[src/rtl/quadrature_gen.sv]
`default_nettype none
// ============================================================================
//  Module   : quadrature_gen
//  Purpose  : Quadrature (A/B phase) waveform generator. Each accepted step
//             command emits p_EDGES_PER_STEP Gray-code transitions on
//             o_phase_a/o_phase_b, with every level held p_HOLD clocks.
//             CW order {A,B}: 00->10->11->01->00 (A leads B); CCW reversed.
//  Ports    : CLK          - system clock, all logic on posedge
//             RST          - asynchronous active-high reset
//             i_step_valid - step command present
//             i_step_cw    - command direction (1 = CW, 0 = CCW)
//             o_step_ready - command accepted when valid && ready
//             o_phase_a    - phase A (registered)
//             o_phase_b    - phase B (registered)
//             o_busy       - high while a step is being emitted
//             ov_pos       - signed edge position (QGEN_POS_EN only)
//  Config   : `define QGEN_POS_EN adds the ov_pos position counter.
//  Revision : 1.0 - initial release
// ============================================================================
module quadrature_gen #(
  parameter int p_HOLD           = 8,
  parameter int p_EDGES_PER_STEP = 4,
  parameter int p_POS_WIDTH      = 8
) (
  input  logic CLK,
  input  logic RST,
  input  logic i_step_valid,
  input  logic i_step_cw,
  output logic o_step_ready,
  output logic o_phase_a,
  output logic o_phase_b,
  output logic o_busy
`ifdef QGEN_POS_EN
  ,
  output logic signed [p_POS_WIDTH-1:0] ov_pos
`endif
);

  localparam int TIMER_W = (p_HOLD > 2) ? $clog2(p_HOLD) : 1;
  localparam logic [TIMER_W-1:0] HOLD_M1  = TIMER_W'(p_HOLD - 1);
  localparam logic [1:0]         EDGES_M1 = 2'(p_EDGES_PER_STEP - 1);

  // Parameter legality: the downstream decoder's sync chain needs >= 2
  // clocks per level, and edges_left is only 2 bits wide.
  if (p_HOLD < 2) begin : g_bad_hold
    $error("quadrature_gen: p_HOLD must be >= 2");
  end
  if (p_EDGES_PER_STEP != 1 && p_EDGES_PER_STEP != 2 && p_EDGES_PER_STEP != 4) begin : g_bad_edges
    $error("quadrature_gen: p_EDGES_PER_STEP must be 1, 2 or 4");
  end
  if (p_POS_WIDTH < 2) begin : g_bad_pos
    $error("quadrature_gen: p_POS_WIDTH must be >= 2");
  end

  typedef enum logic [0:0] {
    IDLE = 1'b0,
    MOVE = 1'b1
  } state_t;

  state_t               state;
  state_t               state_nx;
  logic [TIMER_W-1:0]   timer;
  logic [1:0]           edges_left;
  logic                 dir_cw;
  logic                 accept;
  logic                 advance;
  logic                 step_edge;
  logic                 edge_cw;

  // State register
  always_ff @(posedge CLK or posedge RST) begin
    if (RST) begin
      state <= IDLE;
    end else begin
      state <= state_nx;
    end
  end

  // Next state and handshake outputs
  always_comb begin
    state_nx     = state;
    o_step_ready = 1'b0;
    o_busy       = 1'b0;
    accept       = 1'b0;
    advance      = 1'b0;
    case (state)
      IDLE: begin
        o_step_ready = 1'b1;
        if (i_step_valid) begin
          accept   = 1'b1;
          state_nx = MOVE;
        end
      end
      MOVE: begin
        o_busy = 1'b1;
        if (timer == '0) begin
          if (edges_left != 2'd0) begin
            advance = 1'b1;
          end else begin
            // Last hold cycle: a new command taken here keeps the edge
            // spacing at exactly p_HOLD clocks.
            o_step_ready = 1'b1;
            if (i_step_valid) begin
              accept = 1'b1;
            end else begin
              state_nx = IDLE;
            end
          end
        end
      end
      default: state_nx = IDLE;
    endcase
  end

  // Direction is taken live from the input only on the accepting cycle;
  // afterwards the latched copy is used so mid-step changes are ignored.
  assign step_edge = accept | advance;
  assign edge_cw   = accept ? i_step_cw : dir_cw;

  always_ff @(posedge CLK or posedge RST) begin
    if (RST) begin
      timer      <= '0;
      edges_left <= 2'd0;
      dir_cw     <= 1'b0;
      o_phase_a  <= 1'b0;
      o_phase_b  <= 1'b0;
    end else begin
      if (accept) begin
        dir_cw     <= i_step_cw;
        edges_left <= EDGES_M1;
        timer      <= HOLD_M1;
      end else if (advance) begin
        edges_left <= edges_left - 2'd1;
        timer      <= HOLD_M1;
      end else if (timer != '0) begin
        timer <= timer - 1'b1;
      end

      // One Gray step: CW {A,B} <- {~B, A}; CCW {A,B} <- {B, ~A}.
      if (step_edge) begin
        if (edge_cw) begin
          o_phase_a <= ~o_phase_b;
          o_phase_b <= o_phase_a;
        end else begin
          o_phase_a <= o_phase_b;
          o_phase_b <= ~o_phase_a;
        end
      end
    end
  end

`ifdef QGEN_POS_EN
  // Position tracks edges in the same cycle they appear on the phases;
  // wraps in two's complement.
  always_ff @(posedge CLK or posedge RST) begin
    if (RST) begin
      ov_pos <= '0;
    end else if (step_edge) begin
      if (edge_cw) begin
        ov_pos <= ov_pos + 1'b1;
      end else begin
        ov_pos <= ov_pos - 1'b1;
      end
    end
  end
`else
  // Position counter not built in this configuration.
`endif

endmodule
`default_nettype wire

[config.mk]
export PLATFORM = ihp-sg13g2
export DESIGN_NAME = quadrature_gen
export DESIGN_NICKNAME = d
export VERILOG_FILES = /design/src/rtl/quadrature_gen.sv
export SDC_FILE = /design/constraint.sdc
export NUM_CORES = 1
export LEC_CHECK = 0
export BUFFER_PORTS_ARGS = -buffer_cell sg13g2_buf_1
export CELL_PAD_IN_SITES_DETAIL_PLACEMENT = 0
export CELL_PAD_IN_SITES_GLOBAL_PLACEMENT = 1
export CORE_AREA = 18 18 81 84
export DETAILED_ROUTE_END_ITERATION = 8
export DIE_AREA = 0 0 99 102
export PLACE_DENSITY_LB_ADDON = 0.1
export SLEW_MARGIN = 20
export SYNTH_ARGS = -nofsm -noshare
export SYNTH_HDL_FRONTEND = slang
export SYNTH_SLANG_ARGS = --single-unit
[constraint.sdc]
create_clock -name CLK -period 2.9 [get_ports CLK]
set_clock_uncertainty 0.15 [all_clocks]
set_input_delay 0.145 -clock CLK [delete_from_list [all_inputs] [get_ports CLK]]
set_output_delay 0.145 -clock CLK [all_outputs]
set_load 0.01 [all_outputs]
### After elaboration in Yosys (flattened, before gate mapping)

Cells that the tools add are included.

| storage, ports and cells | value |
|---|---|
| register bits | 9 |
| input bits | 4 |
| output and inout port bits | 4 |
| logic and storage cells | 39 |

| cells by class | value |
|---|---|
| add/sub/neg operators | 2 |
| mux-type cells | 22 |
| bitwise operators | 4 |
| reductions and logical operators | 5 |

Operators with widths:

| cell | number |
|---|---|
| 1-bit two-way mux | 14 |
| 3-bit two-way mux | 3 |
| 1-bit case mux with 2 select lines | 3 |
| 3-bit nonzero test | 2 |
| 2-bit two-way mux | 2 |
| 2-bit nonzero test | 2 |
| 3-bit zero test | 1 |
| 1-bit inverter | 3 |
| 3-bit by 1-bit subtractor with 3-bit output, second input constant | 1 |
| 2-bit by 1-bit subtractor with 2-bit output, second input constant | 1 |
| 1-bit bitwise OR | 1 |

### Logic depth before layout (Yosys ltp)

Gate-level depths: netlist (run 1).

| depth | value |
|---|---|
| depth in word-level cells | 6 |
| mapped depth | 5 |
| gate-level depth less buffers | 5 |

### Least setup slack after synthesis (run 1)

OpenSTA, ideal clock, no wires.

| path | value |
|---|---|
| path kind | reg-to-reg |
| start | reg state |
| end | reg o_phase_a |
| setup time | 0.119 ns |
| data arrival time | 0.929 ns |
| data required time | 2.631 ns |
| setup slack | 1.703 ns |
| stages on the path, launching flop included | 6 |
| buffers on the path | 0 |
| clock period less this slack | 1.197 ns |
| cell sequence | dfrbpq_1 nand2b_1 and2_1 a221oi_1 xnor2_1 mux2_1 |

| on the way | value |
|---|---|
| longest elaborated chain between the ends | 4 |
| elaborated cells between the ends (all ways) | 6 |
| classes of those cells | 4 x mux; 2 x bitwise |

Ends and longest elaborated chain:

| what | RTL line | RTL |
|---|---|---|
| start, declared | 60 | `state_t state;` |
| start signal, assigned | 75 | `state <= state_nx;` |
| 1-bit inverter | - |  |
| 1-bit case mux with 2 select lines | 86 | `case (state)` |
| 1-bit two-way mux | - |  |
| 1-bit two-way mux | 141 | `if (edge_cw) begin` |
| end signal, assigned | 142 | `o_phase_a <= ~o_phase_b;` |
| end signal, assigned | 145 | `o_phase_a <= o_phase_b;` |
| end, declared | 30 | `output logic o_phase_a,` |

Several ways; a longest one is shown, not always the timed one.
A chain may end at the register's enable or synchronous reset.

### Worst setup path in the final report (run 1)

Ends and elaborated chain as after synthesis.

==> flow_metrics.env, run 1 <==
export IMPL_synth_area_leaders="dfrbpq_1 55%, a21oi_1 5.7%, xnor2_1 5.5%"
export IMPL_gr_total_overflow=0
export IMPL_grt_total_usage=0.0238
export IMPL_rows=17
export IMPL_max_freq_mhz=737
export IMPL_powerDensity_nw_per_um2=516
export IMPL_die_y_um=102
export IMPL_place_area_um2=856
export IMPL_drive_gt1_frac=0.0690
export IMPL_cp_end_kind="flip-flop"
export IMPL_grt_pass1_vias=405
export IMPL_syn_num_nets=50
export IMPL_gp_congestion=0.452
export IMPL_synth_seq_area_share=0.552
export IMPL_power_leakage_uw=0.196
export IMPL_yosysUniqueCellTypes=18
export IMPL_cts_setup_buffers=0
export IMPL_drtIter0Drc=12
export IMPL_crit_fanout=8
export IMPL_cts_root_buf="buf_2"
export IMPL_cts_resized=0
export IMPL_worst_ep_required_time_ns=2.79
export IMPL_worstHoldPathType="primary input to flip-flop"
export IMPL_cts_clk_slew_worst_paths_ns=0.06
export IMPL_period_share=0.468
export IMPL_maxCapViolCount=0
export IMPL_finalNetCount=63
export IMPL_routed_via_density=5.84
export IMPL_dpl_hpwl_mm=1.07
export IMPL_antenna_found_initial=0
export IMPL_grt_max_degree=9
export IMPL_drc=0
export IMPL_critical_path_startpoint_type="flip-flop"
export IMPL_timing_setup_tns_ns=0
export IMPL_yosys_register_bits=9
export IMPL_vias=339
export IMPL_antennaDiodeCount=0
export IMPL_area_growth_pct=11.4
export IMPL_synth_area_leader_cell="dfrbpq_1"
export IMPL_cts_buffers=3
export IMPL_relSlewSlack=0.888
export IMPL_io_pins=8
export IMPL_htree_levels=1
export IMPL_cts_hold_buf=0
export IMPL_clk_latency_ns=0.16
export IMPL_die_area_um2=10100
export IMPL_ant_nets=0
export IMPL_cts_tree="done"
export IMPL_peakVddDrop_v=0.00109
export IMPL_yosys_area_top_type_share=0.552
export IMPL_status="finished, final reports clean"
export IMPL_die_w_um=99
export IMPL_final_area_um2=889
export IMPL_cts_buffer_depth=2
export IMPL_arrival_ns=1.25
export IMPL_fin_ws_ns=1.54
export IMPL_grt_pass1_wl_mm=2.52
export IMPL_grt_setup_unrepaired="no"
export IMPL_period_needed_ns=1.36
export IMPL_multi_input_area_um2=336
export IMPL_crit_type="flip-flop to flip-flop"
export IMPL_drv_fanout=0
export IMPL_pre_cts_slack_ns=1.53
export IMPL_fillers=290
export IMPL_port_buffers=7
export IMPL_start_util=0.199
export IMPL_clock_sinks=9
export IMPL_fp_coreArea_um2=4010
export IMPL_synth_area_per_cell_um2=17.4
export IMPL_synth_area_um2=798
export IMPL_yosys_warnings=1
export IMPL_hold_viol_final=0
export IMPL_synthCells=46
export IMPL_routed_wl_mm=1.36
export IMPL_taps=0
export IMPL_wl_per_cell_um=23.5
export IMPL_drt_pass1_iter_count=3
export IMPL_worst_slew_pin_slew_ns=0.281
export IMPL_setup_violations=0
export IMPL_drv_slew=0
export IMPL_regArea_um2=441
## worst max-delay path: stages, from the launching register on
cell and delay [ns]:
dfrbpq_1 0.25, nand2b_1 0.20, and2_1 0.12, a221oi_1 0.26, xnor2_1 0.15, mux2_1 0.11
## worst paths after layout
path | from | endpoint | slack, ns | cells past startpoint
min in group asynchronous | RST | state | 0.14 | 2
hold reg to reg | o_phase_b | o_phase_b | 0.19 | 2
setup / recovery | state | o_phase_a | 1.54 | 5
setup reg to reg | state | o_phase_a | 1.54 | 5
max in group asynchronous | RST | o_phase_a | 2.24 | 3
hold / removal | i_step_valid | edges_left[1] | 0.09 | 3
## layer usage
layer | global-route usage | routed length, um | up-vias | part of all wire
Metal1 | - | - | 188 | -
Metal2 | 0.0550 | 710 | 151 | 0.52
Metal3 | 0.0412 | 653 | 0 | 0.48
Metal4 | 0 | 0 | 0 | 0
Metal5 | 0 | 0 | - | 0
## placed cells by master (no fill, tap or decap)
master / instances
a21oi_1: 5
a221oi_1: 1
xnor2_1: 3
inv_1: 5
or2_1: 1
nand2b_1: 3
dfrbpq_1: 9
and2_1: 1
mux2_1: 1
and4_1: 1
buf_2: 3
nor2b_1: 1
o21ai_1: 3
nand2_1: 2
nor3_2: 1
nand3_1: 3
nor2_1: 5
a21o_1: 1
a22oi_1: 1
buf_1: 8
## power by group
part | switching (uW) | total [uW] | internal [uW]
Clock | 28.4 | 50.2 | 21.6
Sequential | 29.4 | 272 | 242
Combinational | 70.4 | 137 | 66.7
Total | 128 | 459 | 331
## stage by stage
step,instances,total power (uW),util,hold slack (ns)
after floorplan,46,375,-,0.0918
after global placement,54,417,0.214,0.167
after detailed placement,54,414,0.214,0.165
after CTS,58,465,0.222,0.0741
after global routing,58,499,0.222,0.107
final,58,459,0.222,0.0861
## sequential cells by signal, summed over array words and instances, names as in the netlist
register    flops
dir_cw          1
edges_left      2
o_phase_a       1
o_phase_b       1
state           1
timer           3
## Yosys cell counts
master	count
dfrbpq_1	9
a21oi_1	5
nor2_1	5
inv_1	4
nand2b_1	3
nand3_1	3
o21ai_1	3
xnor2_1	3
nand2_1	2
a21o_1	1
a221oi_1	1
a22oi_1	1
and2_1	1
and4_1	1
mux2_1	1
nor2b_1	1
nor3_2	1
or2_1	1
## logic make-up after synthesis
kind of cell | Yosys count | synth area share
buffers and inverters | 4 | 0.0273
and+or+nand+nor | 18 | 0.205
muxes | 1 | 0.0227
AOI/OAI and AO/OA | 11 | 0.139
DFF | 9 | 0.552
xor gates and xnor gates | 3 | 0.0545
## final cells by class
cell class / instances / share of cell area
Sequential cell: 9 / 0.496
Multi-Input combinational cell: 33 / 0.378
Timing Repair Buffer: 8 / 0.0653
Clock buffer: 3 / 0.0306
Inverter: 4 / 0.0245
Clock inverter: 1 / 0.00612
(Power assumes the default switching activity.)
==> inputs of run 2 (changes only) <==
- clock period: 2.9 -> 1.2 ns (I/O delays scaled with it)
==> run 2 against run 1 <==
Count of clock-buffer cells in the layout unchanged. Non-clock buffer count increased by 13. Via count increased by 12%. Worst setup slack got worse by 1.5 ns. Total power increased to 2.6 times the previous value. Clock power increased by 140%. Die area unchanged. Routed wire length increased by 12%. First-iteration DRC count decreased by 33%. Highest routed layer unchanged.
==> flow_metrics.env, run 2 (same netlist as run 1, synthesis figures left out) <==
export IMPL_antennaDiodeCount=0
export IMPL_hold_viol_final=0
export IMPL_drv_slew=0
export IMPL_powerDensity_nw_per_um2=1210
export IMPL_htree_levels=1
export IMPL_port_buffers=7
export IMPL_crit_type="flip-flop to flip-flop"
export IMPL_setup_violations=0
export IMPL_arrival_ns=1.02
export IMPL_relSlewSlack=0.919
export IMPL_path_buf_inv=1
export IMPL_worst_slew_pin_slew_ns=0.203
export IMPL_period_share=0.941
export IMPL_dp_cells=64
export IMPL_clk_latency_ns=0.16
export IMPL_slowest_stage="dfrbpq_1"
export IMPL_die_w_um=99
export IMPL_status="finished, final reports clean"
export IMPL_ant_nets=0
export IMPL_worst_ep_required_time_ns=1.09
export IMPL_drtIter0Drc=8
export IMPL_area_growth_pct=24.5
export IMPL_fp_coreArea_um2=4010
export IMPL_vias=379
export IMPL_maxCapViolCount=0
export IMPL_crit_fanout=3
export IMPL_regMostFlops="timer"
export IMPL_die_y_um=102
export IMPL_cts_buffer_depth=2
export IMPL_die_area_um2=10100
export IMPL_pre_cts_slack_ns=0.0466
export IMPL_io_pins=8
export IMPL_crit_chain="nor3_2 -> nand3_1 -> a221oi_1 -> buf_2 -> xnor2_1 -> mux2_1"
export IMPL_cts_clk_slew_worst_paths_ns=0.05
export IMPL_grt_setup_unrepaired="yes"
export IMPL_routed_wl_mm=1.52
export IMPL_grt_total_usage=0.0240
export IMPL_cts_hold_buf=0
export IMPL_startpoint="timer[0]"
export IMPL_grt_pass1_vias=390
export IMPL_cts_tree="done"
export IMPL_wl_per_cell_um=21.5
export IMPL_grt_max_degree=8
export IMPL_drt_pass1_iter_count=3
export IMPL_drive_gt1_frac=0.113
export IMPL_dpl_hpwl_mm=1.17
export IMPL_cts_root_buf="buf_2"
export IMPL_finalNetCount=76
export IMPL_final_common_cell="buf_1"
export IMPL_max_freq_mhz=886
export IMPL_period_needed_ns=1.13
export IMPL_start_util=0.199
export IMPL_rows=17
export IMPL_crit_family="simple AND/OR/NAND/NOR gates"
export IMPL_cts_buffers=3
export IMPL_clock_sinks=9
export IMPL_gp_congestion=0.453
export IMPL_largest_register_ff_count=3
export IMPL_grt_pass1_wl_mm=2.41
export IMPL_routed_via_density=5.34
export IMPL_fin_cells=71
export IMPL_cpPeakStageDelay_ns=0.20
export IMPL_reg_top3="timer (3), edges_left (2)"
export IMPL_layout_common_cells="19 x buf_1, 8 x dfrbpq_1, 5 x inv_1, 5 x nor2_1, 5 x buf_2"
export IMPL_cp_end_kind="flip-flop"
export IMPL_drv_fanout=0
export IMPL_taps=0
export IMPL_power_leakage_uw=0.188
export IMPL_critical_path_startpoint_type="flip-flop"
export IMPL_timing_setup_tns_ns=0
export IMPL_drc=0
export IMPL_antenna_found_initial=0
export IMPL_holdWs_ns=0.0356
export IMPL_gr_total_overflow=0
export IMPL_r2r_start="timer[0]"
export IMPL_final_area_um2=994
export IMPL_fillers=297
export IMPL_worstHoldPathType="primary input to flip-flop"
export IMPL_min_from="i_step_valid"
export IMPL_fin_ws_ns=0.0710
export IMPL_peakVddDrop_v=0.00357
export IMPL_place_area_um2=929
run 2: per-layer routing:
metal   vias to the layer above  wire length, um  share of wire  GRT usage
Metal1                      215                -              -          -
Metal2                      164              853           0.56     0.0555
Metal3                        0              671           0.44     0.0416
Metal4                        0                0              0          0
Metal5                        -                0              0          0
run 2: stage by stage:
stage | util | total power (uW)
after detailed placement | 0.232 | 1060
final | 0.248 | 1200
after global routing | 0.248 | 1310
after floorplan | - | 907
after global placement | 0.232 | 1080
after CTS | 0.240 | 1180
run 2: repair_timing:
| item | in CTS | in global routing |
|---|---|---|
| hold endpoints to repair | 0 | 0 |
| setup buffers | 0 | 3 |
| endpoints found under the setup margin | 0 | 3 |
| gates resized for setup | 0 | 3 |
run 2: where the power goes:
part / switching (uW) / total, uW / internal, uW
logic: 220 / 444 / 223
clock network: 65.2 / 118 / 52.2
registers: 52.4 / 642 / 589
total: 338 / 1200 / 865
run 2: path summary, 6_finish.rpt:
kind | cells past startpoint | to | slack (ns)
worst max-delay path | 6 | o_phase_a | 0.07
min in group asynchronous | 2 | state | 0.11
worst max register to register | 6 | o_phase_a | 0.07
worst min-delay path | 3 | timer[0] | 0.04
max in group asynchronous | 3 | timer[2] | 0.62
worst min register to register | 2 | o_phase_b | 0.18
run 2: cell type report:
| class | count | area [um^2] | area share |
|---|---|---|---|
| multi-input combinational | 33 | 341 | 0.343 |
| inverter | 4 | 21.8 | 0.0219 |
| clock inverter | 1 | 5.44 | 0.00547 |
| sequential | 9 | 443 | 0.445 |
| timing repair buffer | 21 | 156 | 0.157 |
| clock buffer | 3 | 27.2 | 0.0274 |
run 2: tightest hold or removal path: cells and delay by family:
family / cells / cell delay [ns]
buffers and inverters: 1 / 0.08
AOI/OAI and AO/OA: 2 / 0.16
==> inputs of run 3 (changes only) <==
- CTS_BUF_LIST: not set -> sg13g2_buf_4 sg13g2_buf_8
==> run 3 against run 2 <==
Via count up 0.26%. Sequential share of layout area fell by 0.72 points. Non-clock buffer count is the same. Die area is the same. Largest power group unchanged. Combinational power about the same. Hold slack got worse by 0.0060 ns. Critical path depth did not move. Final cell count unchanged.
==> flow_metrics.env, run 3 (same netlist as run 1, synthesis figures left out) <==
export IMPL_cpPeakStageDelay_ns=0.20
export IMPL_gr_total_overflow=0
export IMPL_taps=0
export IMPL_grt_pass1_vias=390
export IMPL_finalNetCount=76
export IMPL_vias=380
export IMPL_cts_clk_slew_worst_paths_ns=0.04
export IMPL_drtIter0Drc=4
export IMPL_maxCapViolCount=0
export IMPL_power_leakage_uw=0.188
export IMPL_metal2_length_um=858
export IMPL_routed_via_density=5.35
export IMPL_max_freq_mhz=887
export IMPL_crit_fanout=3
export IMPL_cts_root_buf="buf_4"
export IMPL_largest_register_ff_count=3
export IMPL_holdWs_ns=0.0296
export IMPL_powerDensity_nw_per_um2=1240
export IMPL_period_needed_ns=1.13
export IMPL_cts_buffer_depth=2
export IMPL_antenna_found_initial=0
export IMPL_worst_slew_pin_slew_ns=0.204
export IMPL_final_area_um2=1010
export IMPL_drc=0
export IMPL_crit_chain="nor3_2 -> nand3_1 -> a221oi_1 -> buf_2 -> xnor2_1 -> mux2_1"
export IMPL_fp_coreArea_um2=4010
export IMPL_regMostFlops="timer"
export IMPL_antennaDiodeCount=0
export IMPL_crit_family="simple AND/OR/NAND/NOR gates"
export IMPL_layout_common_cells="19 x buf_1, 8 x dfrbpq_1, 5 x inv_1, 5 x nor2_1, 4 x a21oi_1"
export IMPL_place_area_um2=929
export IMPL_area_growth_pct=26.6
export IMPL_drt_pass1_iter_count=4
export IMPL_slowest_stage="dfrbpq_2"
export IMPL_drive_gt1_frac=0.113
export IMPL_gp_congestion=0.453
export IMPL_final_common_cell="buf_1"
export IMPL_drv_slew=0
export IMPL_grt_pass1_wl_mm=2.41
export IMPL_io_pins=8
export IMPL_ant_nets=0
export IMPL_wl_metal3_um=667
export IMPL_worst_ep_required_time_ns=1.10
export IMPL_status="finished, final reports clean"
export IMPL_htree_levels=1
export IMPL_dpl_hpwl_mm=1.17
export IMPL_fillers=297
export IMPL_wl_metal4_um=0
export IMPL_rows=17
export IMPL_wl_per_cell_um=21.5
export IMPL_cts_tree="done"
export IMPL_die_area_um2=10100
export IMPL_hold_viol_final=0
export IMPL_clk_latency_ns=0.16
export IMPL_port_buffers=7
export IMPL_start_util=0.199
export IMPL_relSlewSlack=0.919
export IMPL_setup_violations=0
export IMPL_routed_wl_mm=1.53
export IMPL_grt_setup_unrepaired="yes"
export IMPL_critical_path_startpoint_type="flip-flop"
export IMPL_grt_total_usage=0.0240
export IMPL_drv_fanout=0
export IMPL_path_buf_inv=1
export IMPL_die_y_um=102
export IMPL_arrival_ns=1.03
export IMPL_die_w_um=99
export IMPL_grt_max_degree=8
export IMPL_clock_sinks=9
export IMPL_cp_end_kind="flip-flop"
export IMPL_reg_top3="timer (3), edges_left (2)"
export IMPL_worstHoldPathType="primary input to flip-flop"
export IMPL_period_share=0.939
export IMPL_crit_type="flip-flop to flip-flop"
export IMPL_peakVddDrop_v=0.00567
export IMPL_cts_buffers=3
[run 3: cell count changes in the layout (fill, tap and decap cells not counted)]
cell   previous run  this run
buf_2             5         2
buf_4             0         3
[run 3: report_power, final]
part           switching (uW)  total (uW)  internal (uW)
Clock                    67.6         162           94.1
Sequential               52.8         644            592
Combinational             221         443            222
Total                     341        1250            908
[run 3: layout make-up]
class	count	area, um^2	area share
Sequential cell	9	443	0.438
Multi-Input combinational cell	33	341	0.338
Clock buffer	3	43.5	0.0431
Inverter	4	21.8	0.0215
Clock inverter	1	5.44	0.00539
Timing Repair Buffer	21	156	0.154
[run 3: worst paths after layout]
| kind | from | slack [ns] | end | cells after the start |
|---|---|---|---|---|
| max in group asynchronous | RST | 0.62 | timer[2] | 3 |
| max | timer[1] | 0.07 | o_phase_a | 6 |
| min in group asynchronous | RST | 0.11 | state | 2 |
| max reg2reg | timer[1] | 0.07 | o_phase_a | 6 |
| min | i_step_valid | 0.03 | timer[0] | 3 |
| min reg2reg | o_phase_b | 0.18 | o_phase_b | 2 |
[run 3: routing by layer]
metal | GRT usage | vias to the layer above | share of wire
Metal5 | 0 | - | 0
Metal3 | 0.0416 | 0 | 0.44
Metal4 | 0 | 0 | 0
Metal2 | 0.0555 | 164 | 0.56
Metal1 | - | 216 | -
[run 3: timing repair]
action / 4_1_cts / 5_1_grt
setup buffers: 0 / 3
hold buffers: 0 / 0
gates resized for setup: 0 / 3
endpoints found under the setup margin: 0 / 3
[run 3: worst register-to-register path, stage delays in order, from the launching register on]
cell,delay [ns]
dfrbpq_2,0.20
nor3_2,0.12
nand3_1,0.09
a221oi_1,0.15
buf_2,0.12
xnor2_1,0.09
mux2_1,0.10
[run 3: per-stage QoR]
stage,util,total power [uW],setup slack (ns),std cells,setup TNS (ns)
2_1_floorplan,-,907,0.00257,46,0
3_3_place_gp,0.232,1080,0.0499,64,0
3_5_place_dp,0.232,1060,0.0466,64,0
4_1_cts,0.244,1230,0.0366,68,0
5_1_grt,0.252,1350,-0.0106,71,-0.0117
6_report,0.252,1250,0.0729,71,0
